==> src/rtl/aes_key_expand_if.sv <==
// AES key-path types and the round-key valid/ready bundle.
// Package precedes the interface so both share one file.
package aes_pkg;
    typedef logic [15:0][7:0] aes_128;
    typedef logic [3:0][7:0]  aes_32;
endpackage

interface aes_key_expand_if;
    import aes_pkg::*;

    logic       rk_valid;
    logic       rk_ready;
    logic [3:0] rk_round;
    aes_128     rk_out;

    modport master (
        output rk_valid,
        output rk_round,
        output rk_out,
        input  rk_ready
    );

    modport slave (
        input  rk_valid,
        input  rk_round,
        input  rk_out,
        output rk_ready
    );
endinterface

==> src/rtl/aes_key_expand.sv <==
// Iterative AES-128 key schedule: one round key per handshake,
// using the external aes_sbox combinationally on the key path.
module aes_key_expand
    import aes_pkg::*;
#(
    parameter int NR = 10
) (
    input  logic   clk,
    input  logic   rst_n,
    input  logic   start,
    input  aes_128 key_in,
    output logic   busy,
    output logic   done,
    output aes_32  sbox_key_word,
    output logic   sbox_key_gen,
    input  aes_32  sbox_key_sub,
    aes_key_expand_if.master rk
);

    typedef enum logic {
        IDLE,
        EXPAND
    } state_t;

    localparam logic [3:0] LAST = 4'(NR);

    state_t     state_q, state_d;
    aes_128     key_q, key_d, key_nxt;
    logic [3:0] round_q, round_d;
    logic       valid_q, valid_d;
    logic       done_q, done_d;

    aes_32      w0, w1, w2, w3;
    aes_32      rot, t;
    aes_32      n0, n1, n2, n3;
    logic [7:0] rcon;
    logic       xfer;
    logic       last;

    assign w0 = key_q[3:0];
    assign w1 = key_q[7:4];
    assign w2 = key_q[11:8];
    assign w3 = key_q[15:12];

    // RotWord in FIPS byte order: byte 0 takes w3 byte 1
    always_comb begin
        rot    = '0;
        rot[0] = w3[1];
        rot[1] = w3[2];
        rot[2] = w3[3];
        rot[3] = w3[0];
    end

    // rcon for the key being produced (round_q + 1)
    always_comb begin
        rcon = 8'h00;
        unique case (round_q)
            4'd0:    rcon = 8'h01;
            4'd1:    rcon = 8'h02;
            4'd2:    rcon = 8'h04;
            4'd3:    rcon = 8'h08;
            4'd4:    rcon = 8'h10;
            4'd5:    rcon = 8'h20;
            4'd6:    rcon = 8'h40;
            4'd7:    rcon = 8'h80;
            4'd8:    rcon = 8'h1b;
            4'd9:    rcon = 8'h36;
            default: rcon = 8'h00;
        endcase
    end

    always_comb begin
        t    = sbox_key_sub;
        t[0] = sbox_key_sub[0] ^ rcon;
    end

    assign n0      = w0 ^ t;
    assign n1      = w1 ^ n0;
    assign n2      = w2 ^ n1;
    assign n3      = w3 ^ n2;
    assign key_nxt = {n3, n2, n1, n0};

    assign xfer = valid_q & rk.rk_ready;
    assign last = (round_q == LAST);

    always_comb begin
        state_d = state_q;
        key_d   = key_q;
        round_d = round_q;
        valid_d = valid_q;
        done_d  = 1'b0;
        unique case (state_q)
            IDLE: begin
                if (start) begin
                    key_d   = key_in;
                    round_d = 4'd0;
                    valid_d = 1'b1;
                    state_d = EXPAND;
                end
            end
            EXPAND: begin
                if (xfer) begin
                    if (last) begin
                        valid_d = 1'b0;
                        done_d  = 1'b1;
                        state_d = IDLE;
                    end else begin
                        key_d   = key_nxt;
                        round_d = round_q + 4'd1;
                    end
                end
            end
            default: state_d = IDLE;
        endcase
    end

    always_ff @(posedge clk or negedge rst_n) begin
        if (!rst_n) begin
            state_q <= IDLE;
            key_q   <= '0;
            round_q <= 4'd0;
            valid_q <= 1'b0;
            done_q  <= 1'b0;
        end else begin
            state_q <= state_d;
            key_q   <= key_d;
            round_q <= round_d;
            valid_q <= valid_d;
            done_q  <= done_d;
        end
    end

    assign busy          = (state_q == EXPAND);
    assign done          = done_q;
    assign sbox_key_gen  = busy;
    assign sbox_key_word = busy ? rot : '0;

    assign rk.rk_valid = valid_q;
    assign rk.rk_round = round_q;
    assign rk.rk_out   = key_q;

endmodule

==> src/flat_wrapper.sv <==
// flat-port wrapper written by rule: the top's interface ports become plain ports
module aes_key_expand_flat import aes_pkg::*;
#(
    parameter int NR = 10
)
  (clk, rst_n, start, key_in, busy, done, sbox_key_word, sbox_key_gen, sbox_key_sub, rk_rk_valid, rk_rk_round, rk_rk_out, rk_rk_ready);
  aes_key_expand_if rk_i ();
  input  logic clk;
  input  logic rst_n;
  input  logic start;
  input  aes_128 key_in;
  output logic busy;
  output logic done;
  output aes_32 sbox_key_word;
  output logic sbox_key_gen;
  input  aes_32 sbox_key_sub;
  output wire logic [$bits(rk_i.rk_valid)-1:0] rk_rk_valid;
  output wire logic [$bits(rk_i.rk_round)-1:0] rk_rk_round;
  output wire logic [$bits(rk_i.rk_out)-1:0] rk_rk_out;
  input wire logic [$bits(rk_i.rk_ready)-1:0] rk_rk_ready;
  assign rk_rk_valid = rk_i.rk_valid;
  assign rk_rk_round = rk_i.rk_round;
  assign rk_rk_out = rk_i.rk_out;
  assign rk_i.rk_ready = rk_rk_ready;
  aes_key_expand #(.NR(NR)) u_core (.clk(clk), .rst_n(rst_n), .start(start), .key_in(key_in), .busy(busy), .done(done), .sbox_key_word(sbox_key_word), .sbox_key_gen(sbox_key_gen), .sbox_key_sub(sbox_key_sub), .rk(rk_i));
endmodule
==> config.mk <==
export PLATFORM = asap7
export DESIGN_NAME = aes_key_expand_flat
export DESIGN_NICKNAME = d
export VERILOG_FILES = /design/src/rtl/aes_key_expand_if.sv /design/src/rtl/aes_key_expand.sv /design/src/flat_wrapper.sv
export SDC_FILE = /design/constraint.sdc
export NUM_CORES = 1
export LEC_CHECK = 0
export ABC_AREA = 1
export BUFFER_PORTS_ARGS = -buffer_cell BUFx2_ASAP7_75t_R
export CORE_MARGIN = 1
export CORE_UTILIZATION = 50
export CORNER = WC
export DETAILED_ROUTE_END_ITERATION = 10
export MAX_ROUTING_LAYER = M5
export PLACE_DENSITY = 0.88
export SETUP_SLACK_MARGIN = 50.0
export SYNTH_ARGS = -nofsm -noshare
export SYNTH_HDL_FRONTEND = slang
export SYNTH_SLANG_ARGS = --single-unit
==> constraint.sdc <==
# times in ps, capacitances in fF
create_clock -name clk -period 540 [get_ports clk]
set_input_delay 108 -clock clk [delete_from_list [all_inputs] [get_ports clk]]
set_output_delay 108 -clock clk [all_outputs]
set_load 2 [all_outputs]
### Word-level counts from Yosys, hierarchy flattened

Memories as Yosys holds them, arrays and structs flattened.
Cells that the tools add are included.

| cells by class | value |
|---|---|
| add/sub/neg operators | 1 |
| equal/unequal tests | 5 |
| reduce and logical (&&, ||, !) cells | 2 |
| bitwise logic cells | 7 |
| multiplexer cells | 20 |

Operators with widths:

| cell | number |
|---|---|
| $mux 128 | 3 |
| $pmux 128 s2 | 1 |
| $xor 32x32->32 | 4 |
| $mux 32 | 1 |
| $mux 4 | 3 |
| $mux 1 | 9 |
| $ne 2x2->1 const B | 4 |
| $pmux 4 s2 | 1 |
| $xor 8x8->8 | 1 |
| $reduce_and 3->1 | 2 |
| $add 4x1->4 const B | 1 |
| $eq 4x4->1 const B | 1 |
| $pmux 1 s2 | 2 |
| $and 1x1->1 | 1 |
| $not 1->1 | 1 |

| word-level totals | value |
|---|---|
| bits in read-only memories | 128 |
| output and inout bits | 168 |
| input port bits | 164 |
| memories kept | 1 |
| bits in registers | 135 |
| word-level logic and storage cells | 56 |

Memory list:

| name | depth | width | rd ports | clocked after Yosys merged registers in | write ports | RTL line | text |
|---|---|---|---|---|---|---|---|
| (name not given) | 16 | 8 | 1 | 0 | 0 | aes_key_expand.sv:57 | `unique case (round_q)` |

### Longest topological paths before layout

Gate-level depths: netlist of run 1.
An unclocked memory read counts as a cell.

| logic depth | value |
|---|---|
| word-level depth | 9 |
| mapped depth | 12 |
| gate-level depth less buffers | 11 |

### Worst setup path after synthesis of run 1

No wires, ideal clock.

| timing | value |
|---|---|
| kind | register to output |
| start point | reg u_core.state_q (netlist: u_core.busy) |
| end point | out sbox_key_word[10] in the netlist's numbering |
| data required time | 432.0 ps |
| cell stages (with the launch flop) | 6 |
| arrival | 355.8 ps |
| setup slack | 76.2 ps |
| path buffers | 4 |
| cells stage by stage | DFFASRHQNx1 -> BUFx2 -> BUFx2 -> BUFx2 -> BUFx2 -> NOR2x1 |

RTL lines:

| what | RTL line | text |
|---|---|---|
| start: declaration | aes_key_expand.sv:27 | `state_t state_q, state_d;` |
| start signal: assignment | aes_key_expand.sv:125 | `state_q <= state_d;` |
| end: declaration | flat_wrapper.sv:14 | `output aes_32 sbox_key_word;` |

### Final worst setup path of run 1

| timing | value |
|---|---|
| start point | reg u_core.state_q (netlist: u_core.busy) |
| end point | reg u_core.key_q (netlist bit u_core.rk.rk_out[30]) |

| between the ends | value |
|---|---|
| longest elaborated chain between the ends | 3 |
| elaborated cells on any way between the ends | 6 |
| classes of those cells | 3 x eq/ne; 1 x mux; 1 x bitwise; 1 x reduce/logical |

RTL lines:

| what | RTL line | text |
|---|---|---|
| $not 1->1 | aes_key_expand.sv:92 | `unique case (state_q)` |
| $ne 2x2->1 (no line) | - |  |
| $reduce_and 3->1 (no line) | - |  |
| end signal: assignment | aes_key_expand.sv:126 | `key_q <= key_d;` |
| end: declaration | aes_key_expand.sv:28 | `aes_128 key_q, key_d, key_nxt;` |

Parallel ways exist; a longest one is shown, timed or not.
A chain may end at the register's enable or synchronous reset.

==> results.md, run 1 <==
* Part of the power in registers at approximately a quarter
* TNS Setup at 0 ps
* First-pass GRT wire length at 5.55 mm
* Wirelength per Cell at 2.34 um
* Endpoints failing setup at 0
* Count of pins over their slew limit at 0
* CTS tree: done
* Boundary pin count at 332
* Area grow syn2layout at 29.0%
* Peak supply drop at between 5 and 6 mV
* Die Y at 18.5 um
* Clock tree buffer depth at 2
* Final Net Count at 1604
* CP arrival at 581 ps
* Via count at 11000
* Worst-path maximum fanout at 23
* Clock Power Share at 11.4%
* HP Class: primary input to asynchronous set/reset pin
* Setup CP Type: flop to flop
* Yosys warning count at 1
* Placed wire-length estimate at approximately 2.8 mm
* Final Non-Filler Cells at 1573
* Die Wd at 18.5 um
* Worst clock skew at 8.48 ps
* Final period utilization at 90.8%
* Max-cap violations at 0
* First-pass detailed-route iteration total at 3
* RePlAce Congestion at 0.655
* Commonest cells after routing, fill and taps aside: BUFx2 (337), INVx1 (151), DFFASRHQNx1 (135), TIEHIx1 (135), XOR2x2 (80)
* Final Critical Period at 490 ps
* Vias in the first global route at 10500
* Vias per cell at 6.97
* Pin count of the biggest net entering global routing at 62
* Initial core utilization at 51.2%
* Initial DRC count at 172
* Input/output buffers at 331
* Final wirelength at 3.67 mm
* Core area at ~270 um^2
* Status: finished clean
* CTS buffer count at 17
* Total GRT Usage at 16.6%
* #FFs+latches synth at 135
* Die area at 343 um^2
* Synth Cell Area at approximately 140 um^2
* ANT cells at 0
* Antenna viol nets, final at 0
* Synth cell types at 42
* Power density over the cells at 11600 mW/mm^2
* CP endpoint kind: flop
* Clock-pin slew on the worst setup and hold paths at 25 ps
* Logic pwr share at 63.2%
* Cells after DPL at 1516
* Gr ovfl total at 0
* Worst-Skew Late Latency at 125 ps
* Row count at 60
* Register area share after synthesis at 37.5%
* Slew Limit Headroom at 27.2%
* Leak at 1770 nW
* # clock sinks at 135
* RSZ-0062 raised after global routing: yes
* Cells after Synth at 971
* Slew @ Worst Pin at 233 ps
* Max Freq at 2040 MHz
* Worst hold slack at 8.55 ps
* # hold bufs at CTS at 0
* H-tree depth at 4
* Most common cell after layout, fill and taps aside: BUFx2
* Post-Syn Area per Cell at 0.141 um^2
* P_int at 1.19 mW
* DRC at 0
* Psw at between 0.8 and 0.9 mW
* Critical Path Source Type: flop
* Clock root buffer: BUFx4
* Worst EP required at about 630 ps
* Share of cells above drive strength 1 at 46.1%
* Final Hold Viols at 0
* Switching share of power at 41.9%
logic make-up after synthesis:
| group | after synthesis | synth area share (%) |
|---|---|---|
| xor+xnor | 88 | 10.4 |
| compound gates | 315 | 27.5 |
| buf+inv | 229 | 10.5 |
| other cells | 1 | 0.0320 |
| flops | 135 | 37.5 |
| simple gates | 203 | 14.2 |
path summary, 6_finish.rpt:
path	depth (start not counted)	startpoint	to	slack, ps
min in group clk	3	key_in[5]	u_core.rk.rk_out[5]	12
max in group asynchronous	2	rst_n	u_core.rk.rk_round[1]	352
setup reg to reg	9	u_core.busy	u_core.rk.rk_out[30]	50
hold reg to reg	1	u_core.rk.rk_out[78]	u_core.rk.rk_out[78]	95
hold / removal	1	rst_n	u_core.rk.rk_out[103]	9
setup / recovery	9	u_core.busy	u_core.rk.rk_out[30]	50
repair_timing:
action / in CTS / in global routing
gates resized for setup: 36 / 43
setup endpoints to repair: 98 / 113
cloned: 3 / 1
setup buffers: 8 / 13
pin swaps: 1 / 7
synthesized netlist by cell type (all sizes together):
cell type	number	area, um^2
AO221	1	0.146
BUF	69	7.00
AND2	22	1.98
AO22	13	1.71
AOI211	5	0.875
OA22	42	6.12
TIEHI	1	0.0437
OR2	3	0.262
NOR2	94	8.51
AOI221	7	1.43
INV	160	7.33
AOI21	41	4.78
AOI22	20	2.92
OA21	50	5.10
AO21	65	5.70
NAND2	69	6.44
AO32	3	0.350
OAI21	38	4.43
NOR3	2	0.321
OA211	16	1.87
DFFASRHQN	135	51.2
XOR2	81	13.0
OAI22	14	2.04
NAND3	9	1.44
XNOR2	7	1.14
OR3	2	0.175
AND3	2	0.175
area by class of cell:
type | instances | area, um^2
clock buffer | 21 | 3.99
clock inverter | 11 | 1.30
fill | 1276 | 90.8
inverter | 160 | 7.55
multi-input combinational | 606 | 71.6
sequential | 135 | 51.2
tap | 120 | 3.50
tie | 135 | 5.90
timing repair buffer | 384 | 30.9
timing repair inverter | 1 | 0.0875
power by group through the flow:
| stage | logic [mW] | registers, mW | clock network [mW] |
|---|---|---|---|
| 3_5_place_dp | 1.25 | 0.521 | 0 |
| 5_1_grt | 1.35 | 0.527 | 0.241 |
| 3_3_place_gp | 1.23 | 0.518 | 0 |
| 4_1_cts | 1.26 | 0.515 | 0.234 |
| 6_report | 1.29 | 0.519 | 0.233 |
| 2_1_floorplan | 1.02 | 0.502 | 0 |
metal layers:
metal	track usage [%]	routed length, um
M4	4.74	506
M6	-	0
M5	4.45	218
M3	26.0	1780
M7	-	0
M2	27.1	1170
registers in the layout (all words and copies together), names as in the netlist:
signal	count
u_core.rk.rk_out	128
u_core.rk.rk_round	4
u_core.busy	1
u_core.done	1
u_core.rk.rk_valid	1
worst max-delay path, stage by stage (launching register included):
cell	delay (ps)
DFFASRHQNx1	93
BUFx3	47
BUFx3	36
OR3x1	55
NOR2x2	31
NOR2x2	34
BUFx12f	40
BUFx6f	43
NAND2x1	26
OA211x2	43
metrics by stage:
stage          cell area [um^2]  util, %  total power, mW  setup slack [ps]
2_1_floorplan               142        -             1.52              76.2
6_report                    176     66.0             2.04              49.5
3_5_place_dp                166     62.2             1.77              32.6
3_3_place_gp                166     62.2             1.74              39.6
4_1_cts                     173     64.9             2.01              45.1
5_1_grt                     176     66.0             2.11              38.7
Note: power is estimated with default switching activity, not from simulation.
==> inputs of run 2 (changes only) <==
--- a/config.mk
+++ b/config.mk
@@ -10,6 +10,7 @@
 export CORE_MARGIN = 1
 export CORE_UTILIZATION = 50
 export CORNER = WC
+export CTS_BUF_LIST = BUFx4_ASAP7_75t_R
 export DETAILED_ROUTE_END_ITERATION = 10
 export MAX_ROUTING_LAYER = M5
 export PLACE_DENSITY = 0.88
==> run 2 against run 1 <==
Net effect:
- register-to-register slack improved by 3 ps
- global-route usage barely moved
- worst setup slack improved by 3.5 ps
- count of clock-buffer cells in the layout fell by 3
- wire length fell by 0.19%
- clock power fell by 33%
- sequential share of layout area rose by 0.42 points
- highest routed layer unchanged
- design area fell by 1.4%
==> results.md, run 2 (synthesized netlist as in run 1, its figures left out) <==
* H-tree depth at 4 (unchanged)
* Reg-to-reg startpoint: u_core.busy (unchanged)
* Commonest cells after routing, fill and taps aside: BUFx2 (341), INVx1 (151), DFFASRHQNx1 (135), TIEHIx1 (135), XOR2x2 (80) (was BUFx2 (337), INVx1 (151), DFFASRHQNx1 (135), TIEHIx1 (135), XOR2x2 (80))
* Count of pins over their slew limit at 0 (unchanged)
* Vias per cell at 6.93 (was 6.97)
* Final Net Count at 1604 (unchanged)
* CP endpoint kind: flop (unchanged)
* Power density over the cells at 11300 mW/mm^2 (was 11600 mW/mm^2)
* DRC at 0 (unchanged)
* # clock sinks at 135 (unchanged)
* Part of the power in registers at 26.5% (was 25.4%)
* # hold bufs at CTS at 0 (unchanged)
* Initial core utilization at 51.2% (unchanged)
* Pin count of the biggest net entering global routing at 62 (unchanged)
* Placed wire-length estimate at 2.76 mm (unchanged)
* RePlAce Congestion at 0.655 (unchanged)
* Max Freq at 2050 MHz (was 2040 MHz)
* CTS buffer count at 17 (unchanged)
* ANT cells at 0 (unchanged)
* Critical Path Source Type: flop (unchanged)
* Input/output buffers at 331 (unchanged)
* Logic pwr share at 65.6% (was 63.2%)
* Switching share of power at 43.3% (was 41.9%)
* Worst clock skew at 9.19 ps (was 8.48 ps)
* CTS tree: done (unchanged)
* CP endpoint: u_core.rk.rk_out[80] (was u_core.rk.rk_out[30])
* Area grow syn2layout at 27.2% (was 29.0%)
* RSZ-0062 raised after global routing: yes (unchanged)
* Max-cap violations at 0 (unchanged)
* P_int at 1.11 mW (was 1.19 mW)
* Initial DRC count at 164 (was 172)
* Slew Limit Headroom at 28.3% (was 27.2%)
* Place WS at 32.6 ps (unchanged)
* Status: finished clean (unchanged)
* Peak supply drop at 4.98 mV (was 5.11 mV)
* Die area at 343 um^2 (unchanged)
* Final wirelength at 3.67 mm (about the same)
* First-pass GRT wire length at 5.55 mm (about the same)
* Slew @ Worst Pin at 230 ps (was 233 ps)
* R2R Setup Slk at 53 ps (was 50 ps)
* Clock-pin slew on the worst setup and hold paths at 42 ps (was 25 ps)
* Final period utilization at 90.2% (was 90.8%)
* Final Critical Period at 487 ps (was 490 ps)
* Wirelength per Cell at 2.33 um (was 2.34 um)
* TNS Setup at 0 ps (unchanged)
* Core area at 267 um^2 (unchanged)
* FF-to-FF path depth at 9 (unchanged)
* Vias in the first global route at 10500 (about the same)
* First-pass detailed-route iteration total at 4 (was 3)
* Boundary pin count at 332 (unchanged)
* Die Y at 18.5 um (unchanged)
* HP Class: primary input to asynchronous set/reset pin (unchanged)
* Clock Power Share at 7.9% (was 11.4%)
* Row count at 60 (unchanged)
* Clock tree buffer depth at 2 (unchanged)
* Share of cells above drive strength 1 at 46.2% (was 46.1%)
* CP arrival at 563 ps (was 581 ps)
* Clock root buffer: BUFx4 (unchanged)
* Endpoints failing setup at 0 (unchanged)
* Total GRT Usage at 16.5% (was 16.6%)
* Leak at 1700 nW (was 1770 nW)
* Worst-path maximum fanout at 23 (unchanged)
* Setup ws final at 53.0 ps (was 49.5 ps)
* Setup CP Type: flop to flop (unchanged)
* Final Hold Viols at 0 (unchanged)
* Worst-Skew Late Latency at 111 ps (was 125 ps)
* Critical Path Start: u_core.busy (unchanged)
* Max reg flops at 128 (unchanged)
* Antenna viol nets, final at 0 (unchanged)
* Worst EP required at 616 ps (was 631 ps)
* Gr ovfl total at 0 (unchanged)
* Reg2reg end: u_core.rk.rk_out[80] (was u_core.rk.rk_out[30])
* Via count at 10900 (was 11000)
* Psw at 0.846 mW (was 0.856 mW)
* Most common cell after layout, fill and taps aside: BUFx2 (unchanged)
* Die Wd at 18.5 um (unchanged)
-- run 2: power groups by stage --
stage / sequential, mW / clock (mW) / combinational [mW]
floorplan: 0.502 / 0 / 1.02
global placement: 0.518 / 0 / 1.23
detailed placement: 0.521 / 0 / 1.25
CTS: 0.513 / 0.156 / 1.26
global route: 0.526 / 0.162 / 1.34
finish: 0.517 / 0.155 / 1.28
-- run 2: worst max-delay path, cell delays in order (launching register included) --
cell and delay, ps:
DFFASRHQNx1 98, BUFx3 44, BUFx2 33, OR3x1 55, NOR2x2 31, NOR2x2 34, BUFx12f 40, BUFx10 47
AO21x1 46, OAI22x1 22
-- run 2: cell type report --
| cell class | count | area, um^2 |
|---|---|---|
| Fill cell | 1312 | 93.3 |
| Multi-Input combinational cell | 606 | 71.7 |
| Sequential cell | 135 | 51.2 |
| Timing Repair Buffer | 384 | 30.3 |
| Inverter | 160 | 7.55 |
| Tie cell | 135 | 5.90 |
| Tap cell | 120 | 3.50 |
| Clock buffer | 18 | 1.84 |
| Clock inverter | 14 | 1.47 |
| Timing Repair inverter | 1 | 0.0875 |
-- run 2: through the flow --
stage | hold slack [ps] | util (%) | std cells | power [mW] | area [um^2]
floorplan | 79.8 | - | 1105 | 1.52 | 142
global placement | 89.6 | 62.2 | 1516 | 1.74 | 166
detailed placement | 94.3 | 62.2 | 1516 | 1.77 | 166
CTS | 16.8 | 64.1 | 1562 | 1.93 | 171
global route | 10.1 | 65.0 | 1573 | 2.03 | 174
finish | 12.9 | 65.0 | 1573 | 1.95 | 174
-- run 2: timing repair --
| item | 4_1_cts | 5_1_grt |
|---|---|---|
| setup buffers | 11 | 10 |
| gates resized for setup | 19 | 50 |
| gates cloned | 3 | 1 |
| setup endpoints to repair | 103 | 123 |
| pin swaps | 1 | 2 |
-- run 2: worst min path at each step --
stage	startpoint	endpoint	depth (start not counted)
after detailed placement	u_core.rk.rk_out[101]	u_core.rk.rk_out[101]	1
after global routing	rst_n	u_core.rk.rk_out[103]	1
final	rst_n	u_core.rk.rk_out[103]	1
after global placement	u_core.rk.rk_out[101]	u_core.rk.rk_out[101]	1
after floorplan	rst_n	u_core.busy	0
after CTS	key_in[67]	u_core.rk.rk_out[67]	3
-- run 2: routing by layer --
layer  up-vias  part of all wire, %  wire length [um]  global-route usage [%]
M4         235                   14               507                    4.91
M2        5764                   32              1160                    27.1
M7           -                    0                 0                       -
M3         952                   48              1770                    25.9
M1        3956                    -                 -                       -
M5           0                  6.3               230                    4.42
M6           0                    0                 0                       -
==> inputs of run 3 (changes only) <==
--- a/config.mk
+++ b/config.mk
@@ -13,7 +13,7 @@
 export CTS_BUF_LIST = BUFx4_ASAP7_75t_R
 export DETAILED_ROUTE_END_ITERATION = 10
 export MAX_ROUTING_LAYER = M5
-export PLACE_DENSITY = 0.88
+export PLACE_DENSITY = 0.85
 export SETUP_SLACK_MARGIN = 50.0
 export SYNTH_ARGS = -nofsm -noshare
 export SYNTH_HDL_FRONTEND = slang
==> run 3 against run 2 <==
Net effect:
- first-iteration DRC count is 15% higher
- combinational power barely moved
- die area unchanged
- design area is 0.97% higher
==> results.md, run 3 (synthesized netlist as in run 1, its figures left out) <==
* HP Class: primary input to flop (was primary input to asynchronous set/reset pin)
* First-pass GRT wire length at 5.40 mm (was 5.55 mm)
* Power density over the cells at 11300 mW/mm^2 (about the same)
* Initial DRC count at 188 (was 164)
* Peak supply drop at 6.00 mV (was 4.98 mV)
* Final Non-Filler Cells at 1569 (was 1573)
* Fill count at 1351 (was 1312)
* Vias per cell at 6.92 (was 6.93)
* Final wirelength at 3.62 mm (was 3.67 mm)
* Worst clock skew at 8.74 ps (was 9.19 ps)
* Placed inst area at 166 um^2 (about the same)
* Row count at 60 (unchanged)
* CTS tree: done (unchanged)
* Worst hold path endpoint: u_core.rk.rk_out[67]
* Endpoints failing setup at 0 (unchanged)
* Crit path buf inv count at 3 (was 4)
* Reg-to-reg startpoint: u_core.busy (unchanged)
* Slew Limit Headroom at 36.2% (was 28.3%)
* # hold bufs at CTS at 0 (unchanged)
* Critical Path Source Type: flop (unchanged)
* Fin util at 65.7% (was 65.0%)
* WL M3 at 1.75 mm (was 1.77 mm)
* Worst hold path depth at 3
* Via count at 10900 (about the same)
* FF-to-FF path depth at 9 (unchanged)
* Die area at 343 um^2 (unchanged)
* CP arrival at 576 ps (was 563 ps)
* TNS Setup at 0 ps (unchanged)
* Vias in the first global route at 10200 (was 10500)
* Commonest cells after routing, fill and taps aside: BUFx2 (331), INVx1 (151), DFFASRHQNx1 (135), TIEHIx1 (135), XOR2x2 (80) (was BUFx2 (341), INVx1 (151), DFFASRHQNx1 (135), TIEHIx1 (135), XOR2x2 (80))
* Worst EP required at 625 ps (was 616 ps)
* # clock sinks at 135 (unchanged)
* CP Cell Sequence: BUFx6f -> OR3x1 -> NOR2x2 -> NOR2x2 -> BUFx6f -> BUFx12f -> AOI21x1 -> NAND2x1 -> NAND2x1 (was BUFx3 -> BUFx2 -> OR3x1 -> NOR2x2 -> NOR2x2 -> BUFx12f -> BUFx10 -> AO21x1 -> OAI22x1)
* Worst hold slack at 19.2 ps (was 12.9 ps)
* Final Critical Period at 492 ps (was 487 ps)
* First-pass detailed-route iteration total at 5 (was 4)
* Cells after DPL at 1515 (was 1516)
* Slowest stage delay, CP at 108 ps (was 98 ps)
* RePlAce Congestion at 0.621 (was 0.655)
* Antenna viol nets, final at 0 (unchanged)
* H-tree depth at 4 (unchanged)
* Initial core utilization at 51.2% (unchanged)
* Most common cell after layout, fill and taps aside: BUFx2 (unchanged)
* CP endpoint kind: flop (unchanged)
* ANT cells at 0 (unchanged)
* Hold_sp: key_in[67]
* Pin count of the biggest net entering global routing at 62 (unchanged)
* DRC at 0 (unchanged)
* Final Instance Area at 175 um^2 (was 174 um^2)
* Place WS at 27.4 ps (was 32.6 ps)
* Clock-pin slew on the worst setup and hold paths at 43 ps (was 42 ps)
* Boundary pin count at 332 (unchanged)
* Max-cap violations at 0 (unchanged)
* Setup CP Type: flop to flop (unchanged)
* Final Net Count at 1600 (was 1604)
* CTS buffer count at 17 (unchanged)
* Core area at 267 um^2 (unchanged)
* RSZ-0062 raised after global routing: yes (unchanged)
* CP max stage cell: DFFASRHQNx1 (unchanged)
* Final Hold Viols at 0 (unchanged)
* Worst-Skew Late Latency at 113 ps (was 111 ps)
* Placed wire-length estimate at 2.73 mm (was 2.76 mm)
* Die Y at 18.5 um (unchanged)
* M2 wire length at 1.18 mm (was 1.16 mm)
* Input/output buffers at 331 (unchanged)
* Area grow syn2layout at 28.4% (was 27.2%)
* Setup ws final at 48.2 ps (was 53.0 ps)
* Gr ovfl total at 0 (unchanged)
* Leak at 1740 nW (was 1700 nW)
* Design Power at 1.97 mW (was 1.95 mW)
* Wirelength per Cell at 2.31 um (was 2.33 um)
* Slew @ Worst Pin at 204 ps (was 230 ps)
* Reg2reg end: u_core.rk.rk_out[97] (was u_core.rk.rk_out[80])
* Max Freq at 2030 MHz (was 2050 MHz)
* Die Wd at 18.5 um (unchanged)
* Total GRT Usage at 16.1% (was 16.5%)
* R2R Setup Slk at 48 ps (was 53 ps)
* Clock root buffer: BUFx4 (unchanged)
* Share of cells above drive strength 1 at 46.5% (was 46.2%)
* Final period utilization at 91.1% (was 90.2%)
* Count of pins over their slew limit at 0 (unchanged)
* Clock tree buffer depth at 2 (unchanged)
* Max reg flops at 128 (unchanged)
* CP top delay family: simple AND/OR/NAND/NOR gates (was buffers and inverters)
* M4 WL post-DR at 459 um (was 507 um)
* Worst-path maximum fanout at 39 (was 23)
* Status: finished clean (unchanged)
[run 3: per-layer routing]
layer	up-vias	track usage, %	share of wire (%)
M7	-	-	0
M6	0	-	0
M5	0	4.48	6.2
M4	232	4.83	13
M3	879	25.0	48
M2	5803	26.4	33
M1	3947	-	-
[run 3: layout make-up]
class	instances	area (um^2)	share of cell area [%]
Multi-Input combinational cell	606	72.1	41.1
Sequential cell	135	51.2	29.2
Timing Repair Buffer	381	31.1	17.7
Inverter	160	7.46	4.26
Tie cell	135	5.90	3.37
Tap cell	120	3.50	2.00
Clock inverter	15	2.30	1.31
Clock buffer	17	1.74	0.990
[run 3: worst max path at each step]
stage / start / end / slack [ps] / cells past startpoint
final: u_core.busy / u_core.rk.rk_out[97] / 48 / 9
after global routing: u_core.busy / u_core.rk.rk_out[97] / 42 / 9
after CTS: u_core.busy / sbox_key_word[21] / 45 / 4
after detailed placement: u_core.rk.rk_round[0] / u_core.rk.rk_out[119] / 27 / 9
after global placement: rk_rk_ready / u_core.rk.rk_out[97] / 39 / 10
after floorplan: u_core.busy / sbox_key_word[10] / 76 / 5
[run 3: repair_timing]
action                     in CTS  in global routing
pin swaps                       0                  2
setup buffers                   3                 14
cloned                          1                  4
gates resized for setup        36                 59
setup endpoints to repair     108                124
[run 3: power breakdown]
part	internal, mW	total, mW	switching [mW]
Sequential	0.405	0.519	0.114
Combinational	0.654	1.29	0.637
Clock	0.0577	0.160	0.103
[run 3: worst min-delay path: stages]
cell and delay, ps:
BUFx2 24, OAI21x1 18, OAI22x1 12
